==> src/rtl/uniop_pkg.sv <==
`default_nettype none
// ============================================================================
//  Module   : uniop_pkg
//  Purpose  : Opcodes, FSM state encoding, ALU codes and the control-strobe
//             bundle shared by the unioperand control unit.
//  Revision : 1.0
// ============================================================================
package uniop_pkg;

  localparam logic [2:0] c_OPC_LDA = 3'b000;
  localparam logic [2:0] c_OPC_STA = 3'b001;
  localparam logic [2:0] c_OPC_ADD = 3'b010;
  localparam logic [2:0] c_OPC_SUB = 3'b011;
  localparam logic [2:0] c_OPC_JMP = 3'b100;
  localparam logic [2:0] c_OPC_JZ  = 3'b101;
  localparam logic [2:0] c_OPC_JN  = 3'b110;
  localparam logic [2:0] c_OPC_HLT = 3'b111;

  localparam logic [1:0] c_ALU_PASS = 2'b00;
  localparam logic [1:0] c_ALU_ADD  = 2'b01;
  localparam logic [1:0] c_ALU_SUB  = 2'b10;

  typedef enum logic [2:0] {
    S_IDLE   = 3'b000,
    S_FETCH  = 3'b001,
    S_DECODE = 3'b010,
    S_EXEC   = 3'b011,
    S_HALT   = 3'b100
  } state_t;

  typedef struct packed {
    logic       pc_load;
    logic       pc_inc;
    logic       addr_sel;
    logic       mem_rd;
    logic       mem_wr;
    logic       ir_load;
    logic       acc_load;
    logic [1:0] alu_op;
    logic       halted;
  } ctrl_t;

endpackage
`default_nettype wire

==> src/rtl/uniop_decoder.sv <==
`default_nettype none
// ============================================================================
//  Module   : uniop_decoder
//  Purpose  : Combinational Moore/flag decode from state, opcode, flags and
//             memory handshake to the datapath strobe bundle.
//  Revision : 1.0
// ============================================================================
module uniop_decoder
  import uniop_pkg::*;
(
  input  state_t     i_state,
  input  logic [2:0] i_opcode,
  input  logic       i_mem_ready,
  input  logic       i_acc_zero,
  input  logic       i_acc_neg,
  output ctrl_t      o_ctrl
);

  always_comb begin
    o_ctrl = '0;
    case (i_state)
      S_FETCH: begin
        o_ctrl.mem_rd  = 1'b1;
        o_ctrl.ir_load = i_mem_ready;
        o_ctrl.pc_inc  = i_mem_ready;
      end
      S_EXEC: begin
        case (i_opcode)
          c_OPC_LDA: begin
            o_ctrl.addr_sel = 1'b1;
            o_ctrl.mem_rd   = 1'b1;
            o_ctrl.acc_load = i_mem_ready;
            o_ctrl.alu_op   = c_ALU_PASS;
          end
          c_OPC_ADD: begin
            o_ctrl.addr_sel = 1'b1;
            o_ctrl.mem_rd   = 1'b1;
            o_ctrl.acc_load = i_mem_ready;
            o_ctrl.alu_op   = c_ALU_ADD;
          end
          c_OPC_SUB: begin
            o_ctrl.addr_sel = 1'b1;
            o_ctrl.mem_rd   = 1'b1;
            o_ctrl.acc_load = i_mem_ready;
            o_ctrl.alu_op   = c_ALU_SUB;
          end
          c_OPC_STA: begin
            o_ctrl.addr_sel = 1'b1;
            o_ctrl.mem_wr   = 1'b1;
          end
          c_OPC_JMP: o_ctrl.pc_load = 1'b1;
          c_OPC_JZ:  o_ctrl.pc_load = i_acc_zero;
          c_OPC_JN:  o_ctrl.pc_load = i_acc_neg;
          default:   o_ctrl.pc_load = 1'b0;
        endcase
      end
      S_HALT:  o_ctrl.halted = 1'b1;
      default: o_ctrl = '0;
    endcase
  end

endmodule
`default_nettype wire

==> src/rtl/uniop_control_unit.sv <==
`default_nettype none
// ============================================================================
//  Module   : uniop_control_unit
//  Purpose  : Instruction register, state register and next-state logic of
//             the accumulator processor sequencer; drives counter5b and strobes.
//  Revision : 1.0
// ============================================================================
module uniop_control_unit
  import uniop_pkg::*;
#(
  parameter int ADDR_W = 5,
  parameter int OPC_W  = 3
) (
  input  logic                    clk,
  input  logic                    rst,
  input  logic                    run,
  input  logic [OPC_W+ADDR_W-1:0] instr_in,
  input  logic                    mem_ready,
  input  logic                    acc_zero,
  input  logic                    acc_neg,
  output logic [ADDR_W-1:0]       pc_in,
  output logic                    pc_load,
  output logic                    pc_inc,
  output logic                    addr_sel,
  output logic                    mem_rd,
  output logic                    mem_wr,
  output logic                    ir_load,
  output logic                    acc_load,
  output logic [1:0]              alu_op,
  output logic                    halted
);

  localparam int IW = OPC_W + ADDR_W;

  state_t        r_state;
  state_t        w_state_nxt;
  logic [IW-1:0] r_ir;
  logic [2:0]    w_opc;
  ctrl_t         w_ctrl;

  assign w_opc = r_ir[IW-1 -: 3];

  uniop_decoder u_decoder (
    .i_state     (r_state),
    .i_opcode    (w_opc),
    .i_mem_ready (mem_ready),
    .i_acc_zero  (acc_zero),
    .i_acc_neg   (acc_neg),
    .o_ctrl      (w_ctrl)
  );

  // Jumps (opcode MSB set) finish EXEC in one cycle regardless of memory.
  always_comb begin
    w_state_nxt = r_state;
    case (r_state)
      S_IDLE:   if (run) w_state_nxt = S_FETCH;
      S_FETCH:  if (mem_ready) w_state_nxt = S_DECODE;
      S_DECODE: w_state_nxt = (w_opc == c_OPC_HLT) ? S_HALT : S_EXEC;
      S_EXEC:   if (w_opc[2] || mem_ready) w_state_nxt = S_FETCH;
      S_HALT:   w_state_nxt = S_HALT;
      default:  w_state_nxt = S_IDLE;
    endcase
  end

  always_ff @(posedge clk or negedge rst) begin
    if (!rst) begin
      r_state <= S_IDLE;
      r_ir    <= '0;
    end else begin
      r_state <= w_state_nxt;
      if (w_ctrl.ir_load) r_ir <= instr_in;
    end
  end

  assign pc_in    = r_ir[ADDR_W-1:0];
  assign pc_load  = w_ctrl.pc_load;
  assign pc_inc   = w_ctrl.pc_inc;
  assign addr_sel = w_ctrl.addr_sel;
  assign mem_rd   = w_ctrl.mem_rd;
  assign mem_wr   = w_ctrl.mem_wr;
  assign ir_load  = w_ctrl.ir_load;
  assign acc_load = w_ctrl.acc_load;
  assign alu_op   = w_ctrl.alu_op;
  assign halted   = w_ctrl.halted;

endmodule
`default_nettype wire

==> config.mk <==
export PLATFORM = asap7
export DESIGN_NAME = uniop_control_unit
export DESIGN_NICKNAME = d
export VERILOG_FILES = /design/src/rtl/uniop_pkg.sv /design/src/rtl/uniop_decoder.sv /design/src/rtl/uniop_control_unit.sv
export SDC_FILE = /design/constraint.sdc
export NUM_CORES = 1
export LEC_CHECK = 0
export ABC_AREA = 1
export BUFFER_PORTS_ARGS = -buffer_cell BUFx2_ASAP7_75t_R
export CAP_MARGIN = 20
export CORE_ASPECT_RATIO = 0.8
export CORE_MARGIN = 1.2
export CORE_UTILIZATION = 40
export CORNER = WC
export CTS_BUF_LIST = BUFx4_ASAP7_75t_R BUFx8_ASAP7_75t_R BUFx16f_ASAP7_75t_R
export CTS_CLUSTER_DIAMETER = 8
export DETAILED_ROUTE_END_ITERATION = 12
export PLACE_DENSITY_LB_ADDON = 0.25
export SYNTH_ARGS = -nofsm -noshare
export SYNTH_HDL_FRONTEND = slang
export SYNTH_HIERARCHICAL = 1
export SYNTH_MINIMUM_KEEP_SIZE = 0
export SYNTH_SLANG_ARGS = --single-unit
export TNS_END_PERCENT = 30
==> constraint.sdc <==
# times in ps, capacitances in fF
create_clock -name clk -period 570 [get_ports clk]
set_clock_uncertainty 20 [all_clocks]
set_input_delay 85.5 -clock clk [delete_from_list [all_inputs] [get_ports clk]]
set_output_delay 85.5 -clock clk [all_outputs]
set_load 2 [all_outputs]
==> asap7_excerpts/config.mk <==
# Excerpt of asap7/config.mk
# A value set with ?= is a default, which the design's own settings replace.
export DONT_USE_CELLS          = *x1p*_ASAP7* *xp*_ASAP7*
export DONT_USE_CELLS          += SDF* ICG*
export IO_PLACER_H             ?= M4
export IO_PLACER_V             ?= M5
export PLACE_DENSITY ?= 0.60
export MIN_ROUTING_LAYER       ?= M2
export MIN_CLK_ROUTING_LAYER   ?= M4
export MAX_ROUTING_LAYER       ?= M7
==> asap7_excerpts/tech.lef <==
# Excerpt of asap7/lef/asap7_tech_1x_201209.lef
LAYER M2
  TYPE ROUTING ;
  DIRECTION HORIZONTAL ;
  WIDTH 0.018 ;
  PITCH 0.045 0.036 ;
END M2
LAYER M3
  TYPE ROUTING ;
  DIRECTION VERTICAL ;
  PITCH 0.036 ;
  WIDTH 0.018 ;
END M3
LAYER M4
  TYPE ROUTING ;
  DIRECTION HORIZONTAL ;
  PITCH 0.048 ;
  WIDTH 0.024 ;
END M4
LAYER M5
  TYPE ROUTING ;
  DIRECTION VERTICAL ;
  PITCH 0.048 ;
  WIDTH 0.024 ;
END M5
LAYER M6
  TYPE ROUTING ;
  DIRECTION HORIZONTAL ;
  PITCH 0.064 ;
  WIDTH 0.032 ;
END M6
LAYER M7
  TYPE ROUTING ;
  DIRECTION VERTICAL ;
  PITCH 0.064 ;
  WIDTH 0.032 ;
  TYPE ROUTING ;
  DIRECTION VERTICAL ;
END M7
# Excerpt of asap7/lef/asap7sc7p5t_28_R_1x_220121a.lef
SITE asap7sc7p5t
  CLASS CORE ;
  SIZE 0.054 BY 0.270 ;
END asap7sc7p5t
==> asap7_excerpts/setRC.tcl <==
# Excerpt of asap7/setRC.tcl
# Resistance in kohm and capacitance in fF, per um of wire. Final timing uses extracted values instead.
set_layer_rc -layer M2 -resistance 4.62311E-02 -capacitance 1.84542E-01
set_layer_rc -layer M3 -resistance 3.63251E-02 -capacitance 1.53955E-01
set_layer_rc -layer M4 -resistance 2.03083E-02 -capacitance 1.89434E-01
set_layer_rc -layer M5 -resistance 1.93005E-02 -capacitance 1.71593E-01
set_layer_rc -layer M6 -resistance 1.18619E-02 -capacitance 1.76146E-01
set_layer_rc -layer M7 -resistance 1.25311E-02 -capacitance 1.47030E-01
set_wire_rc -signal -resistance 3.23151E-02 -capacitance 1.73323E-01
set_wire_rc -clock -resistance 5.13971E-02 -capacitance 1.44549E-01
==> asap7_excerpts/cells.lib <==
/* An excerpt, not the whole library; the values are those that the flow read. Cells: for some kinds
   of gate, the type with the most total area after synthesis of run 1. Some cells of the worst
   setup path after layout of run 1 are included. Delay tables are given for some arcs of that path.
   The other tables are samples, cut to their first index points. All files have the units and
   conditions of the first. Other cells, attributes and tables are omitted. */
/* asap7/lib/NLDM/asap7sc7p5t_AO_RVT_SS_nldm_211120.lib.gz */
library (asap7sc7p5t_AO_RVT_SS_nldm_211120) {
  delay_model : table_lookup;
  capacitive_load_unit (1,ff);
  leakage_power_unit : "1pW";
  time_unit : "1ps";
  voltage_unit : "1V";
  nom_temperature : 100;
  nom_voltage : 0.63;
  operating_conditions (PVT_0P63V_100C) {
    process : 1;
    temperature : 100;
    voltage : 0.63;
  }
  cell (AO21x1_ASAP7_75t_R) {
    area : 0.08748;
    leakage_power () {
      value : 1595.57;
    }
    pin (Y) {
      direction : output;
      function : "(A1 * A2) + (B)";
    }
    pin (A1) {
      direction : input;
      capacitance : 0.514506;
      rise_capacitance : 0.514506;
      fall_capacitance : 0.50706;
    }
    pin (A2) {
      direction : input;
      capacitance : 0.528252;
      rise_capacitance : 0.528014;
      fall_capacitance : 0.528252;
    }
    pin (B) {
      direction : input;
      capacitance : 0.529141;
      rise_capacitance : 0.525341;
      fall_capacitance : 0.529141;
    }
  }
}
/* asap7/lib/NLDM/asap7sc7p5t_INVBUF_RVT_SS_nldm_220122.lib.gz */
library (asap7sc7p5t_INVBUF_RVT_SS_nldm_211120) {
  lu_table_template (delay_template_7x7_x1) {
    variable_1 : input_net_transition;
    variable_2 : total_output_net_capacitance;
  }
  cell (BUFx2_ASAP7_75t_R) {
    area : 0.0729;
    pin (Y) {
      direction : output;
      function : "A";
      timing () {
        related_pin : "A";
        timing_sense : positive_unate;
        timing_type : combinational;
        cell_fall (delay_template_7x7_x1) {
          index_1 ("5, 10, 20, 40, 80, 160, 320");
          index_2 ("1.44, 2.88, 5.76, 11.52, 23.04, 46.08, 92.16");
          values ( \
            "27.6902, 32.3373, 40.2369, 54.6986, 82.7959, 138.678, 250.223", \
            "29.3422, 33.9744, 41.8852, 56.3616, 84.4575, 140.361, 251.908", \
            "32.9584, 37.607, 45.5072, 60.0092, 88.1342, 144.035, 255.588", \
            "39.9892, 44.6455, 52.5143, 66.8659, 94.9252, 150.788, 262.339", \
            "51.0861, 56.051, 64.2226, 78.8034, 106.827, 162.144, 273.686", \
            "65.5947, 71.0918, 79.6918, 94.6481, 122.853, 178.479, 288.892", \
            "84.2326, 90.3932, 99.7744, 115.247, 143.56, 199.475, 310.949" \
          );
        }
      }
    }
    pin (A) {
      direction : input;
      capacitance : 0.5065;
      rise_capacitance : 0.5065;
      fall_capacitance : 0.506375;
    }
  }
  cell (INVx3_ASAP7_75t_R) {
    area : 0.0729;
    pin (Y) {
      direction : output;
      function : "!A";
      timing () {
        related_pin : "A";
        timing_sense : negative_unate;
        timing_type : combinational;
        cell_fall (delay_template_7x7_x1) {
          index_1 ("5, 10, 20, 40, 80, 160, 320");
          index_2 ("1.44, 2.88, 5.76, 11.52, 23.04, 46.08, 92.16");
          values ( \
            "6.6227, 9.01092, 13.7301, 23.0647, 41.7038, 78.8235, 153.192", \
            "8.48408, 10.7849, 15.5199, 24.868, 43.4394, 80.6075, 154.987", \
            "11.2209, 14.3869, 19.3142, 28.6378, 47.1749, 84.3335, 158.761", \
            "14.9617, 19.5175, 26.2252, 36.3408, 54.9979, 92.0915, 166.119", \
            "19.9924, 26.2912, 36.0137, 49.9321, 70.5074, 107.595, 181.751", \
            "26.8484, 35.6306, 49.2485, 68.9588, 97.2567, 138.824, 212.603", \
            "35.8842, 48.1267, 66.9776, 94.812, 134.175, 191.672, 275.878" \
          );
        }
      }
    }
    pin (A) {
      direction : input;
      capacitance : 1.64217;
      rise_capacitance : 1.64217;
      fall_capacitance : 1.6398;
    }
  }
}
/* asap7/lib/NLDM/asap7sc7p5t_SEQ_RVT_SS_nldm_220123.lib */
library (asap7sc7p5t_SEQ_RVT_SS_nldm_220123) {
  power_lut_template (passive_power_template_7x1) {
    variable_1 : input_transition_time;
  }
  cell (DFFASRHQNx1_ASAP7_75t_R) {
    area : 0.37908;
    leakage_power () {
      value : 4004.39;
    }
    pin (QN) {
      direction : output;
      function : "IQN";
    }
    pin (CLK) {
      direction : input;
      capacitance : 0.433982;
      rise_capacitance : 0.433982;
      fall_capacitance : 0.433396;
      internal_power () {
        when : "(!D * !RESETN * !SETN * !QN)";
        rise_power (passive_power_template_7x1) {
          index_1 ("5, 10, 20");
          values ( \
            "0.212268, 0.210696, 0.208206" \
          );
        }
      }
    }
    pin (D) {
      direction : input;
      capacitance : 0.527811;
      rise_capacitance : 0.527811;
      fall_capacitance : 0.521693;
    }
    pin (RESETN) {
      direction : input;
      capacitance : 0.704025;
      rise_capacitance : 0.704025;
      fall_capacitance : 0.701066;
    }
    pin (SETN) {
      direction : input;
      capacitance : 1.02641;
      rise_capacitance : 1.02641;
      fall_capacitance : 1.0259;
    }
    ff (IQN,IQNN) {
      clear : "!SETN";
      clocked_on : "CLK";
      next_state : "!D";
      preset : "!RESETN";
    }
  }
}
/* asap7/lib/NLDM/asap7sc7p5t_SIMPLE_RVT_SS_nldm_211120.lib.gz */
library (asap7sc7p5t_SIMPLE_RVT_SS_nldm_211120) {
  cell (NOR2x1_ASAP7_75t_R) {
    area : 0.08748;
    leakage_power () {
      value : 1352.53;
    }
    pin (Y) {
      direction : output;
      function : "(!A * !B)";
    }
    pin (A) {
      direction : input;
      capacitance : 0.940205;
      rise_capacitance : 0.913092;
      fall_capacitance : 0.940205;
    }
    pin (B) {
      direction : input;
      capacitance : 0.955654;
      rise_capacitance : 0.955654;
      fall_capacitance : 0.953931;
    }
  }
}
== The excerpt's cells in the synthesized netlist of run 1 ==
{| class="wikitable"
|+ Cells by type
! library cell !! count !! area of all instances (um2)
|-
| DFFASRHQNx1 || 11 || 4.170
|-
| NOR2x1 || 14 || 1.225
|-
| AO21x1 || 10 || 0.875
|-
| BUFx2 || 6 || 0.437
|-
| INVx3 || 1 || 0.073
|-
| other types (17) || 53 || 5.511
|-
| all cells || 95 || 12.291
|}

== Worst setup path after layout of run 1, arc by arc ==
Extracted parasitics: loads include the wires, and delays are computed at the effective capacitance, not at the whole load.

* Path type: reg2out
* Launch clock arrival: 67.7 ps

{| class="wikitable"
|+ Arcs
! library cell !! pins !! transitions !! wire delay to the input (ps) !! slew at the input (ps) !! fanout !! load (fF) !! cell delay (ps)
|-
| DFFASRHQNx1 || CLK->QN || rise->rise || 0.0 || 23.3 || 6 || 8.21 || 142.0
|-
| INVx3 || A->Y || rise->fall || 1.2 || 139.0 || 3 || 2.74 || 32.3
|-
| INVx2 || A->Y || fall->rise || 0.1 || 37.3 || 2 || 2.66 || 24.0
|-
| NOR2x2 || B->Y || rise->fall || 0.2 || 28.5 || 3 || 4.61 || 26.5
|-
| NAND3x2 || A->Y || fall->rise || 0.4 || 36.0 || 5 || 5.71 || 39.8
|-
| NOR3x1 || A->Y || rise->fall || 0.2 || 64.3 || 1 || 0.61 || 26.7
|-
| BUFx2 || A->Y || fall->fall || 0.1 || 29.0 || 1 || 2.26 || 38.6
|}

* Arrival time: 400.3 ps
* Data required time: 464.5 ps
* Slack: 64.2 ps

==> impl_metrics.csv, run 1 <==
group,metric,value,unit
status,status,"completed",
drt,viasPerCell,5.04,
logic_synthesis,synthTopCellsByCount,"INVx1 (15), NOR2x1 (14), DFFASRHQNx1 (11), AO21x1 (10)",
logic_synthesis,synth-seq-cells,11,
sta,fmax,1.98,GHz
sta,tightest_slew,164,ps
logic_synthesis,yosysTopAreaCell,"DFFASRHQNx1",
drt,drt_first_pass_iters,2,
clocking,cts_tree,"built",
die,pin_count,29,
logic_synthesis,synth_area_leaders,"DFFASRHQNx1 (34%), NOR2x1 (10%), NOR3x1 (7.8%), AO21x1 (7.1%), INVx1 (5.3%)",
logic_synthesis,syn_area,12.3,sq um
critical_path,cp-end-kind,"output port",
placed_design,place.gp.congestion,0.494,
critical_path,crit_fanout,6,
sta,slew_headroom,48.6,%
clocking,postCtsSetupBuffers,0,
logic_synthesis,synth_comb_area_leader,"simple AND/OR/NAND/NOR gates",
sta,min_period_over_period,88.7,%
logic_synthesis,postSynth.asyncResetShare,100,%
sta,period_minus_slack,506,ps
die,core,28.0,sq um
critical_path,crit_chain,"INVx3 -> INVx2 -> NOR2x2 -> NAND3x2 -> NOR3x1 -> BUFx2",
sta,final-max-slew-violation-count,0,
critical_path,crit_arrival,400,ps
logic_synthesis,synth.most_common_cell,"INVx1",
critical_path,worstPathRequired,465,ps
global_routing,grt_pass1_wl,347,um
critical_path,cpLargestDelayFamily,"flip-flops",
die,die_w,8.60,um
die,placementRows,17,
logic_synthesis,synthAdderAreaFrac,0,%
drt,wl_per_cell,1.23,um
logic_synthesis,avgSynthCellArea,0.129,sq um
clocking,numCtsBuffers,3,
sta,rsz0062_at_grt,"no",
die,initial_utilization,43.9,%
critical_path,cp-start-kind,"flop",
clocking,cts_resized,0,
min_path,hp-class,"input port to async pin",
global_routing,grt.total_usage,4.25,%
placed_design,dp_hpwl,169,um
placed_design,place.port_buffers,28,
drt,m2_length,83,um
power_and_ir_drop,power_density,8850,nW/um^2
finish,layout.nets,144,
power_and_ir_drop,leakage,147,nW
finish,syn_to_final_growth,23.5,%
placed_design,placedInstanceArea,14.7,sq um
critical_path,cp.depth,6,
finish,drive_above_1_share,37.2,%
global_routing,grt_max_degree,17,
clocking,clk_pin_slew,23,ps
logic_synthesis,ys_types,22,
die,dieArea,63.3,sq um
drt,vias,821,
critical_path,r2r_slack,113,ps
drt,drt-total-wl,200,um
clocking,ctsHtreeMaxLevel,1,
clocking,clock_latency,68,ps
drt,drcViolationCount,0,
logic_synthesis,yosys_warnings,33,
drt,dr_wl_m3,82,um
flow_run,maxCapViolations,0,
power_and_ir_drop,irDropWorstVdd,1.57,mV
die,fp.dieH,7.36,um
logic_synthesis,synth-compound-area-share,12.7,%
finish,diodes,0,
finish,final_area,15.2,sq um
logic_synthesis,synth_xor_area_share,0,%
sta,final.setup.tns,0,ps
global_routing,overflow,0,
drt,ant_nets,0,
sta,finalHoldViolCount,0,
logic_synthesis,ys_seq_area_share,33.9,%
logic_synthesis,syn_inst,95,
drt,m4_length,18,um
logic_synthesis,synth_ff_type,"DFFASRHQNx1",
critical_path,worst-path-buf-inv,3,
clocking,root_buffer,"BUFx4",
clocking,cts_hold_buf,1,
critical_path,cpPeakStageDelay,142,ps
critical_path,slowest_stage,"DFFASRHQNx1",
critical_path,rr_worst_depth,8,
clocking,cts_buffer_depth,2,
global_routing,grt_pass1_vias,829,
logic_synthesis,synth_top_area_share,33.9,%
logic_synthesis,synthSimpleGateAreaFrac,34.8,%
critical_path,critPathKind,"flop to output port",
clocking,cts_sinks,11,
drt,first_iter_violations,3,
sta,setup_viol,0,
cell usage in the layout, fill, tap and decap left out:
cell type,count
NOR2x2,2
OAI21x1,5
BUFx2,30
NAND3x1,1
OA21x2,1
DFFASRHQNx1,11
INVx3,1
NAND2x1,5
INVx6,1
INVx1,15
BUFx4,4
NOR3x1,6
AND3x1,3
INVx2,3
AND3x2,2
NAND3x2,2
NOR2x1,14
TIEHIx1,11
INVx4,1
AND2x4,1
AO21x1,10
where the power goes:
part	internal, mW	leakage, nW	total, mW	switching (mW)
logic	0.0334	115	0.0772	0.0437
clock network	0.00979	6.60	0.0156	0.00578
registers	0.0297	25.4	0.0416	0.0119
sequential cells by signal (all words and copies together), names as in the netlist:
register / cells
r_state: 3
r_ir: 8
stage by stage:
step | power (mW) | setup slack [ps] | util (%) | std cells | hold slack (ps)
global route | 0.142 | 49.1 | 54.2 | 163 | 21.8
floorplan | 0.114 | 124 | - | 105 | 37.3
global placement | 0.119 | 120 | 52.5 | 158 | 75.4
detailed placement | 0.120 | 113 | 52.5 | 158 | 76.0
CTS | 0.136 | 62.8 | 54.2 | 163 | 21.2
finish | 0.134 | 64.2 | 54.2 | 163 | 20.6
kinds of logic (layout without fill, tap and decap cells):
logic type | count (synthesis) | count (layout)
buffers and inverters | 31 | 55
AO/OA/AOI/OAI | 16 | 16
AND/OR/NAND/NOR | 36 | 36
flip-flops | 11 | 11
other | 1 | 11
area by class of cell:
cell class / count / area (sq um)
fill: 158 / 12.8
multi-input combinational: 52 / 5.83
sequential: 11 / 4.17
timing repair buffer: 30 / 2.19
inverter: 21 / 1.11
tap: 34 / 0.991
tie: 11 / 0.481
clock buffer: 4 / 0.408
worst paths after layout:
kind | start | end
setup / recovery | r_state[0]$_DFFE_PN0P_ | acc_load
hold / removal | rst | r_state[2]$_DFFE_PN0P_
setup reg to reg | r_state[0]$_DFFE_PN0P_ | r_ir[3]$_DFFE_PN0P_
hold reg to reg | r_ir[2]$_DFFE_PN0P_ | r_ir[2]$_DFFE_PN0P_
max in group asynchronous | rst | r_ir[0]$_DFFE_PN0P_
min in group clk | instr_in[1] | r_ir[1]$_DFFE_PN0P_
layer usage:
layer  track usage [%]  vias to the layer above  part of all wire [%]
M7                   0                        -                     0
M6                   0                        0                     0
M5                2.31                        0                   7.5
M4                1.91                       18                   9.0
M3                7.71                       42                    41
M2                8.98                      424                    42
M1                   -                      337                     -
No activity file was read; power rests on OpenSTA's default activity.
==> run 2, diff against run 1 <==
==> constraint.sdc (replaced) <==
# times in ps, capacitances in fF
create_clock -name clk -period 570 [get_ports clk]
set_clock_uncertainty 20 [all_clocks]
set_input_delay 0 -clock clk [delete_from_list [all_inputs] [get_ports clk]]
set_output_delay 0 -clock clk [all_outputs]
set_load 2 [all_outputs]
==> run 2 against run 1 <==
Net effect: total power up 11%; final area grew 16%; core utilization up 8.6 points; clock-buffer cell count stayed put; first-iteration DRC count increased to 3.0 times the previous value; register-to-register slack worse by 43 ps; sequential share of layout area is 3.8 points lower; critical endpoint is now ir_load; largest cell class unchanged; highest routed layer unchanged.
==> impl_metrics.csv, run 2 (synthesis results as in run 1) <==
group,metric,value,unit
finish,syn_to_final_growth,43.1,%
finish,top_regs,"r_ir: 8 flops, r_state: 3 flops",
finish,final_cell_count_no_fill,196,
power_and_ir_drop,seqPwrFrac,26.7,%
critical_path,cp-start-kind,"flop",
finish,most-common-layout-cells,"BUFx2 (63), INVx1 (15), NOR2x1 (14), DFFASRHQNx1 (11), TIEHIx1 (11)",
critical_path,r2r_end,"r_ir[2]$_DFFE_PN0P_",
critical_path,slowest_stage,"DFFASRHQNx1",
placed_design,place.gp.congestion,0.493,
global_routing,grt_pass1_wl,449,um
critical_path,worstSetupStartpoint,"r_state[2]$_DFFE_PN0P_",
clocking,cts_sinks,11,
critical_path,r2r_start,"r_state[2]$_DFFE_PN0P_",
die,initial_utilization,43.9,%
sta,period_minus_slack,542,ps
critical_path,cp.depth,6,
critical_path,worstPathRequired,550,ps
critical_path,worst-path-buf-inv,3,
finish,layout.nets,177,
finish,drive_above_1_share,50.0,%
finish,largest-register,"r_ir",
finish,layout_commonest_cell,"BUFx2",
global_routing,grt.total_usage,5.61,%
power_and_ir_drop,power.switching,66.3,uW
sta,whs,3.05,ps
drt,wl_per_cell,1.31,um
status,status,"completed",
critical_path,critPathKind,"flop to output port",
power_and_ir_drop,irDropWorstVdd,1.83,mV
clocking,numCtsBuffers,3,
critical_path,rr_worst_depth,7,
critical_path,cpMostUsedCell,"BUFx2",
critical_path,crit_fanout,17,
die,die_w,8.60,um
sta,min_period_over_period,95.0,%
power_and_ir_drop,p_comb_share,62.7,%
die,pin_count,29,
drt,vias,961,
critical_path,r2r_slack,70,ps
finish,largest_reg_flops,8,
global_routing,grt_pass1_vias,1020,
critical_path,cpPeakStageDelay,154,ps
sta,rsz0062_at_grt,"no",
power_and_ir_drop,leakage,179,nW
sta,fmax,1.85,GHz
drt,drcViolationCount,0,
global_routing,grt_max_degree,18,
global_routing,overflow,0,
sta,final.setup.tns,0,ps
die,fp.dieH,7.36,um
finish,fill_cells,160,
clocking,clk_pin_slew,24,ps
finish,diodes,0,
clocking,clock_latency,68,ps
critical_path,crit_chain,"INVx6 -> NOR2x2 -> NAND2x1 -> NOR2x1 -> BUFx2 -> BUFx2",
power_and_ir_drop,finalPower,149,uW
critical_path,cp-endpoint,"ir_load",
critical_path,cp-end-kind,"output port",
drt,ant_nets,0,
drt,drt_first_pass_iters,2,
power_and_ir_drop,power_density,8470,nW/um^2
drt,m2_length,96,um
sta,slew_headroom,31.5,%
die,placementRows,17,
sta,tightest_slew,219,ps
sta,finalHoldViolCount,0,
drt,first_iter_violations,9,
finish,seq_area,4.17,sq um
drt,drt-total-wl,256,um
die,core,28.0,sq um
die,dieArea,63.3,sq um
drt,viasPerCell,4.90,
clocking,ctsHtreeMaxLevel,1,
finish,multi_input_area,5.83,sq um
sta,setup_viol,0,
drt,dr_wl_m3,131,um
clocking,cts_tree,"built",
power_and_ir_drop,sw_frac_of_total,44.5,%
sta,final-max-slew-violation-count,0,
critical_path,crit_arrival,522,ps
power_and_ir_drop,internal_power,82.6,uW
flow_run,maxCapViolations,0,
power_and_ir_drop,p_clk_share,10.6,%
drt,m4_length,16,um
placed_design,dp_hpwl,183,um
placed_design,dp.cells,159,
clocking,cts_buffer_depth,2,
clocking,root_buffer,"BUFx4",
placed_design,place.port_buffers,28,
critical_path,cpLargestDelayFamily,"simple AND/OR/NAND/NOR gates",
min_path,hp-class,"input port to async pin",
## run 2: layout make-up
class                           instances  share of cell area [%]
Sequential cell                        11                    23.7
Timing Repair Buffer                   63                    26.1
Clock buffer                            4                    2.32
Tap cell                               34                    5.64
Tie cell                               11                    2.74
Multi-Input combinational cell         52                    33.2
Inverter                               21                    6.30
## run 2: metrics by stage
step,area (sq um),setup WS [ps],utilization [%]
5_1_grt,17.6,7.89,62.8
6_report,17.6,28.3,62.8
3_5_place_dp,14.8,105,52.7
3_3_place_gp,14.8,111,52.7
2_1_floorplan,12.7,124,-
4_1_cts,17.6,27.9,62.8
## run 2: power by group through the flow
| stage | Sequential (mW) | Combinational, mW | Clock (mW) |
|---|---|---|---|
| CTS | 0.0397 | 0.0932 | 0.0158 |
| detailed placement | 0.0400 | 0.0814 | 0 |
| floorplan | 0.0386 | 0.0752 | 0 |
| finish | 0.0397 | 0.0935 | 0.0158 |
| global placement | 0.0398 | 0.0804 | 0 |
| global route | 0.0405 | 0.0998 | 0.0167 |
## run 2: worst reg2reg max path, stage by stage, from the launching register on
cell	delay, ps
DFFASRHQNx1	154
INVx6	33
NOR2x2	33
NAND2x1	28
NOR2x1	105
NOR2x1	52
AO21x1	42
BUFx2	30
## run 2: how the worst min path moves through the flow
stage	startpoint	to	slack, ps
5_1_grt	rst	r_ir[1]$_DFFE_PN0P_	9
3_5_place_dp	rst	r_ir[1]$_DFFE_PN0P_	-9
6_report	rst	r_ir[1]$_DFFE_PN0P_	3
4_1_cts	rst	r_ir[1]$_DFFE_PN0P_	3
2_1_floorplan	rst	r_ir[0]$_DFFE_PN0P_	-48
3_3_place_gp	rst	r_ir[2]$_DFFE_PN0P_	-10
## run 2: repair_timing
item / in CTS / in global routing
hold buffers: 33 / 0
setup buffers: 0 / 0
hold endpoints to repair: 21 / 0
gates resized for setup: 0 / 0
## run 2: routing by layer
layer  vias to the layer above  global-route usage [%]  part of all wire, %
M1                         403                       -                    -
M4                          15                    2.16                  6.3
M2                         497                    10.7                   38
M3                          46                    12.4                   51
M6                           0                       0                    0
M7                           -                       0                    0
M5                           0                    1.81                  4.3
==> run 3, diff against run 2 <==
--- a/config.mk
+++ b/config.mk
@@ -8,11 +8,13 @@
 export ABC_AREA = 1
 export BUFFER_PORTS_ARGS = -buffer_cell BUFx2_ASAP7_75t_R
 export CAP_MARGIN = 20
+export CELL_PAD_IN_SITES_DETAIL_PLACEMENT = 0
+export CELL_PAD_IN_SITES_GLOBAL_PLACEMENT = 2
 export CORE_ASPECT_RATIO = 0.8
 export CORE_MARGIN = 1.2
-export CORE_UTILIZATION = 40
+export CORE_UTILIZATION = 33
 export CORNER = WC
-export CTS_BUF_LIST = BUFx4_ASAP7_75t_R BUFx8_ASAP7_75t_R BUFx16f_ASAP7_75t_R
+export CTS_BUF_LIST = BUFx8_ASAP7_75t_R
 export CTS_CLUSTER_DIAMETER = 8
 export DETAILED_ROUTE_END_ITERATION = 12
 export PLACE_DENSITY_LB_ADDON = 0.25
==> run 3 against run 2 <==
Net effect: total power decreased by 3.7%; sequential share of layout area is 0.63 points higher; largest cell class unchanged; routed wire length down 9.4%; final area is 2.6% lower; clock power is 30% higher; maximum frequency up 12%; global-route usage shrank 1.3 points; critical path depth grew 1; non-clock buffer count decreased by 10; clock-buffer cell count shrank 1; critical path type unchanged; largest power group unchanged; hold slack lost 1.3 ps.
==> impl_metrics.csv, run 3 (synthesis results as in run 1) <==
group,metric,value,unit
status,status,"completed",
die,die_w,9.22,um
drt,vias,882,
finish,fill_cells,201,
min_path,hp-class,"input port to flop",
drt,drt_first_pass_iters,2,
critical_path,worstPathRequired,550,ps
min_path,whs_path_depth,4,
critical_path,r2r_end,"r_ir[0]$_DFFE_PN0P_",
finish,layout_commonest_cell,"BUFx2",
sta,min_period_over_period,84.5,%
finish,layout.nets,167,
critical_path,crit_arrival,462,ps
sta,final.setup.tns,0,ps
finish,final_cell_count_no_fill,190,
placed_design,dp_hpwl,173,um
die,dieArea,72.5,sq um
clocking,ctsHtreeMaxLevel,1,
drt,dr_wl_m3,103,um
critical_path,cpPeakStageDelay,141,ps
clocking,cts_buffer_depth,2,
critical_path,worst-path-buf-inv,4,
drt,drt-total-wl,232,um
die,placementRows,19,
placed_design,dp.cells,162,
power_and_ir_drop,irDropWorstVdd,1.80,mV
drt,m4_length,13,um
critical_path,crit_chain,"INVx3 -> INVx2 -> NOR2x2 -> NAND2x1 -> NOR2x1 -> BUFx2 -> BUFx2",
finish,largest-register,"r_ir",
sta,final-max-slew-violation-count,0,
global_routing,grt_pass1_vias,944,
global_routing,grt_max_degree,19,
critical_path,crit_fanout,18,
clocking,postCtsSetupBuffers,0,
sta,setup_viol,0,
clocking,root_buffer,"BUFx8",
drt,drcViolationCount,0,
critical_path,r2r_start,"r_state[0]$_DFFE_PN0P_",
critical_path,critPathKind,"flop to output port",
sta,whs,1.79,ps
sta,finalHoldViolCount,0,
critical_path,cp-end-kind,"output port",
min_path,hold_end,"r_ir[3]$_DFFE_PN0P_",
critical_path,rr_worst_depth,8,
die,fp.dieH,7.86,um
power_and_ir_drop,leakage,172,nW
finish,most-common-layout-cells,"BUFx2 (53), INVx1 (16), NOR2x1 (14), DFFASRHQNx1 (11), TIEHIx1 (11)",
critical_path,slowest_stage,"DFFASRHQNx1",
placed_design,placedInstanceArea,14.8,sq um
clocking,cts_sinks,11,
finish,top_regs,"r_ir: 8 flops, r_state: 3 flops",
finish,diodes,0,
clocking,numCtsBuffers,3,
clocking,cts_resized,0,
global_routing,grt_pass1_wl,404,um
finish,drive_above_1_share,46.1,%
drt,viasPerCell,4.64,
drt,wl_per_cell,1.22,um
placed_design,place.port_buffers,28,
sta,rsz0062_at_grt,"no",
sta,slew_headroom,48.4,%
sta,tightest_slew,165,ps
die,initial_utilization,35.5,%
sta,fmax,2.08,GHz
critical_path,r2r_slack,118,ps
min_path,hp-start,"instr_in[3]",
clocking,cts_tree,"built",
drt,m2_length,100,um
critical_path,cp-start-kind,"flop",
die,pin_count,29,
sta,period_minus_slack,482,ps
global_routing,overflow,0,
critical_path,cpMostUsedCell,"BUFx2",
finish,largest_reg_flops,8,
global_routing,grt.total_usage,4.33,%
flow_run,maxCapViolations,0,
die,core,34.6,sq um
clocking,clock_latency,60,ps
drt,ant_nets,0,
power_and_ir_drop,power_density,8370,nW/um^2
critical_path,cp.depth,7,
clocking,clk_pin_slew,17,ps
finish,final_area,17.1,sq um
placed_design,place.gp.congestion,0.493,
finish,syn_to_final_growth,39.4,%
critical_path,cpLargestDelayFamily,"buffers and inverters",
drt,first_iter_violations,9,
-- run 3: cell types whose count changed in the layout (fill, tap and decap cells not counted), sizes merged --
cell	before	now
BUF	67	56
INV	21	22
-- run 3: layout make-up --
class | count | area, sq um | area share [%]
multi-input combinational | 52 | 5.83 | 34.0
sequential | 11 | 4.17 | 24.3
timing repair buffer | 53 | 3.86 | 22.6
inverter | 21 | 1.11 | 6.47
tap | 38 | 1.11 | 6.47
clock buffer | 3 | 0.525 | 3.06
tie | 11 | 0.481 | 2.81
clock inverter | 1 | 0.0437 | 0.255
-- run 3: per-layer routing --
layer | track usage, % | vias to the layer above | part of all wire (%)
M2 | 9.23 | 444 | 43
M7 | 0 | - | 0
M1 | - | 383 | -
M6 | 0 | 0 | 0
M4 | 1.77 | 17 | 5.6
M5 | 1.78 | 0 | 6.0
M3 | 8.44 | 38 | 44
-- run 3: repair_timing --
| action | in CTS | in global routing |
|---|---|---|
| endpoints found under the hold margin | 21 | 0 |
| hold buffers | 24 | 0 |
| setup endpoints to repair | 0 | 0 |
-- run 3: where the power goes --
group	switching (mW)	internal [mW]	leakage (nW)
sequential	0.0119	0.0298	25.4
combinational	0.0451	0.0360	137
clock	0.00626	0.0142	10.3
total	0.0633	0.0800	172
-- run 3: worst max-delay path by stage --
stage / endpoint / slack (ps) / startpoint
6_report: ir_load / 88 / r_state[0]$_DFFE_PN0P_
5_1_grt: ir_load / 69 / r_state[0]$_DFFE_PN0P_
4_1_cts: ir_load / 86 / r_state[0]$_DFFE_PN0P_
3_5_place_dp: r_ir[0]$_DFFE_PN0P_ / 120 / r_state[0]$_DFFE_PN0P_
3_3_place_gp: r_ir[0]$_DFFE_PN0P_ / 124 / r_state[0]$_DFFE_PN0P_
2_1_floorplan: r_ir[5]$_DFFE_PN0P_ / 124 / r_state[1]$_DFFE_PN0P_
-- run 3: per-stage QoR --
stage / total power [mW] / worst slack [ps] / utilization, %
floorplan: 0.114 / 124 / -
global placement: 0.120 / 124 / 42.8
detailed placement: 0.120 / 120 / 42.8
CTS: 0.144 / 86.1 / 49.5
global route: 0.152 / 69.1 / 49.5
finish: 0.143 / 88.4 / 49.5
-- run 3: worst reg2reg max path: stages, from the launching register on --
cell         delay, ps
DFFASRHQNx1        139
INVx3               33
INVx2               24
NOR2x2              27
NAND2x1             34
NOR2x1              20
BUFx2               67
NOR2x1              29
AO21x1              29
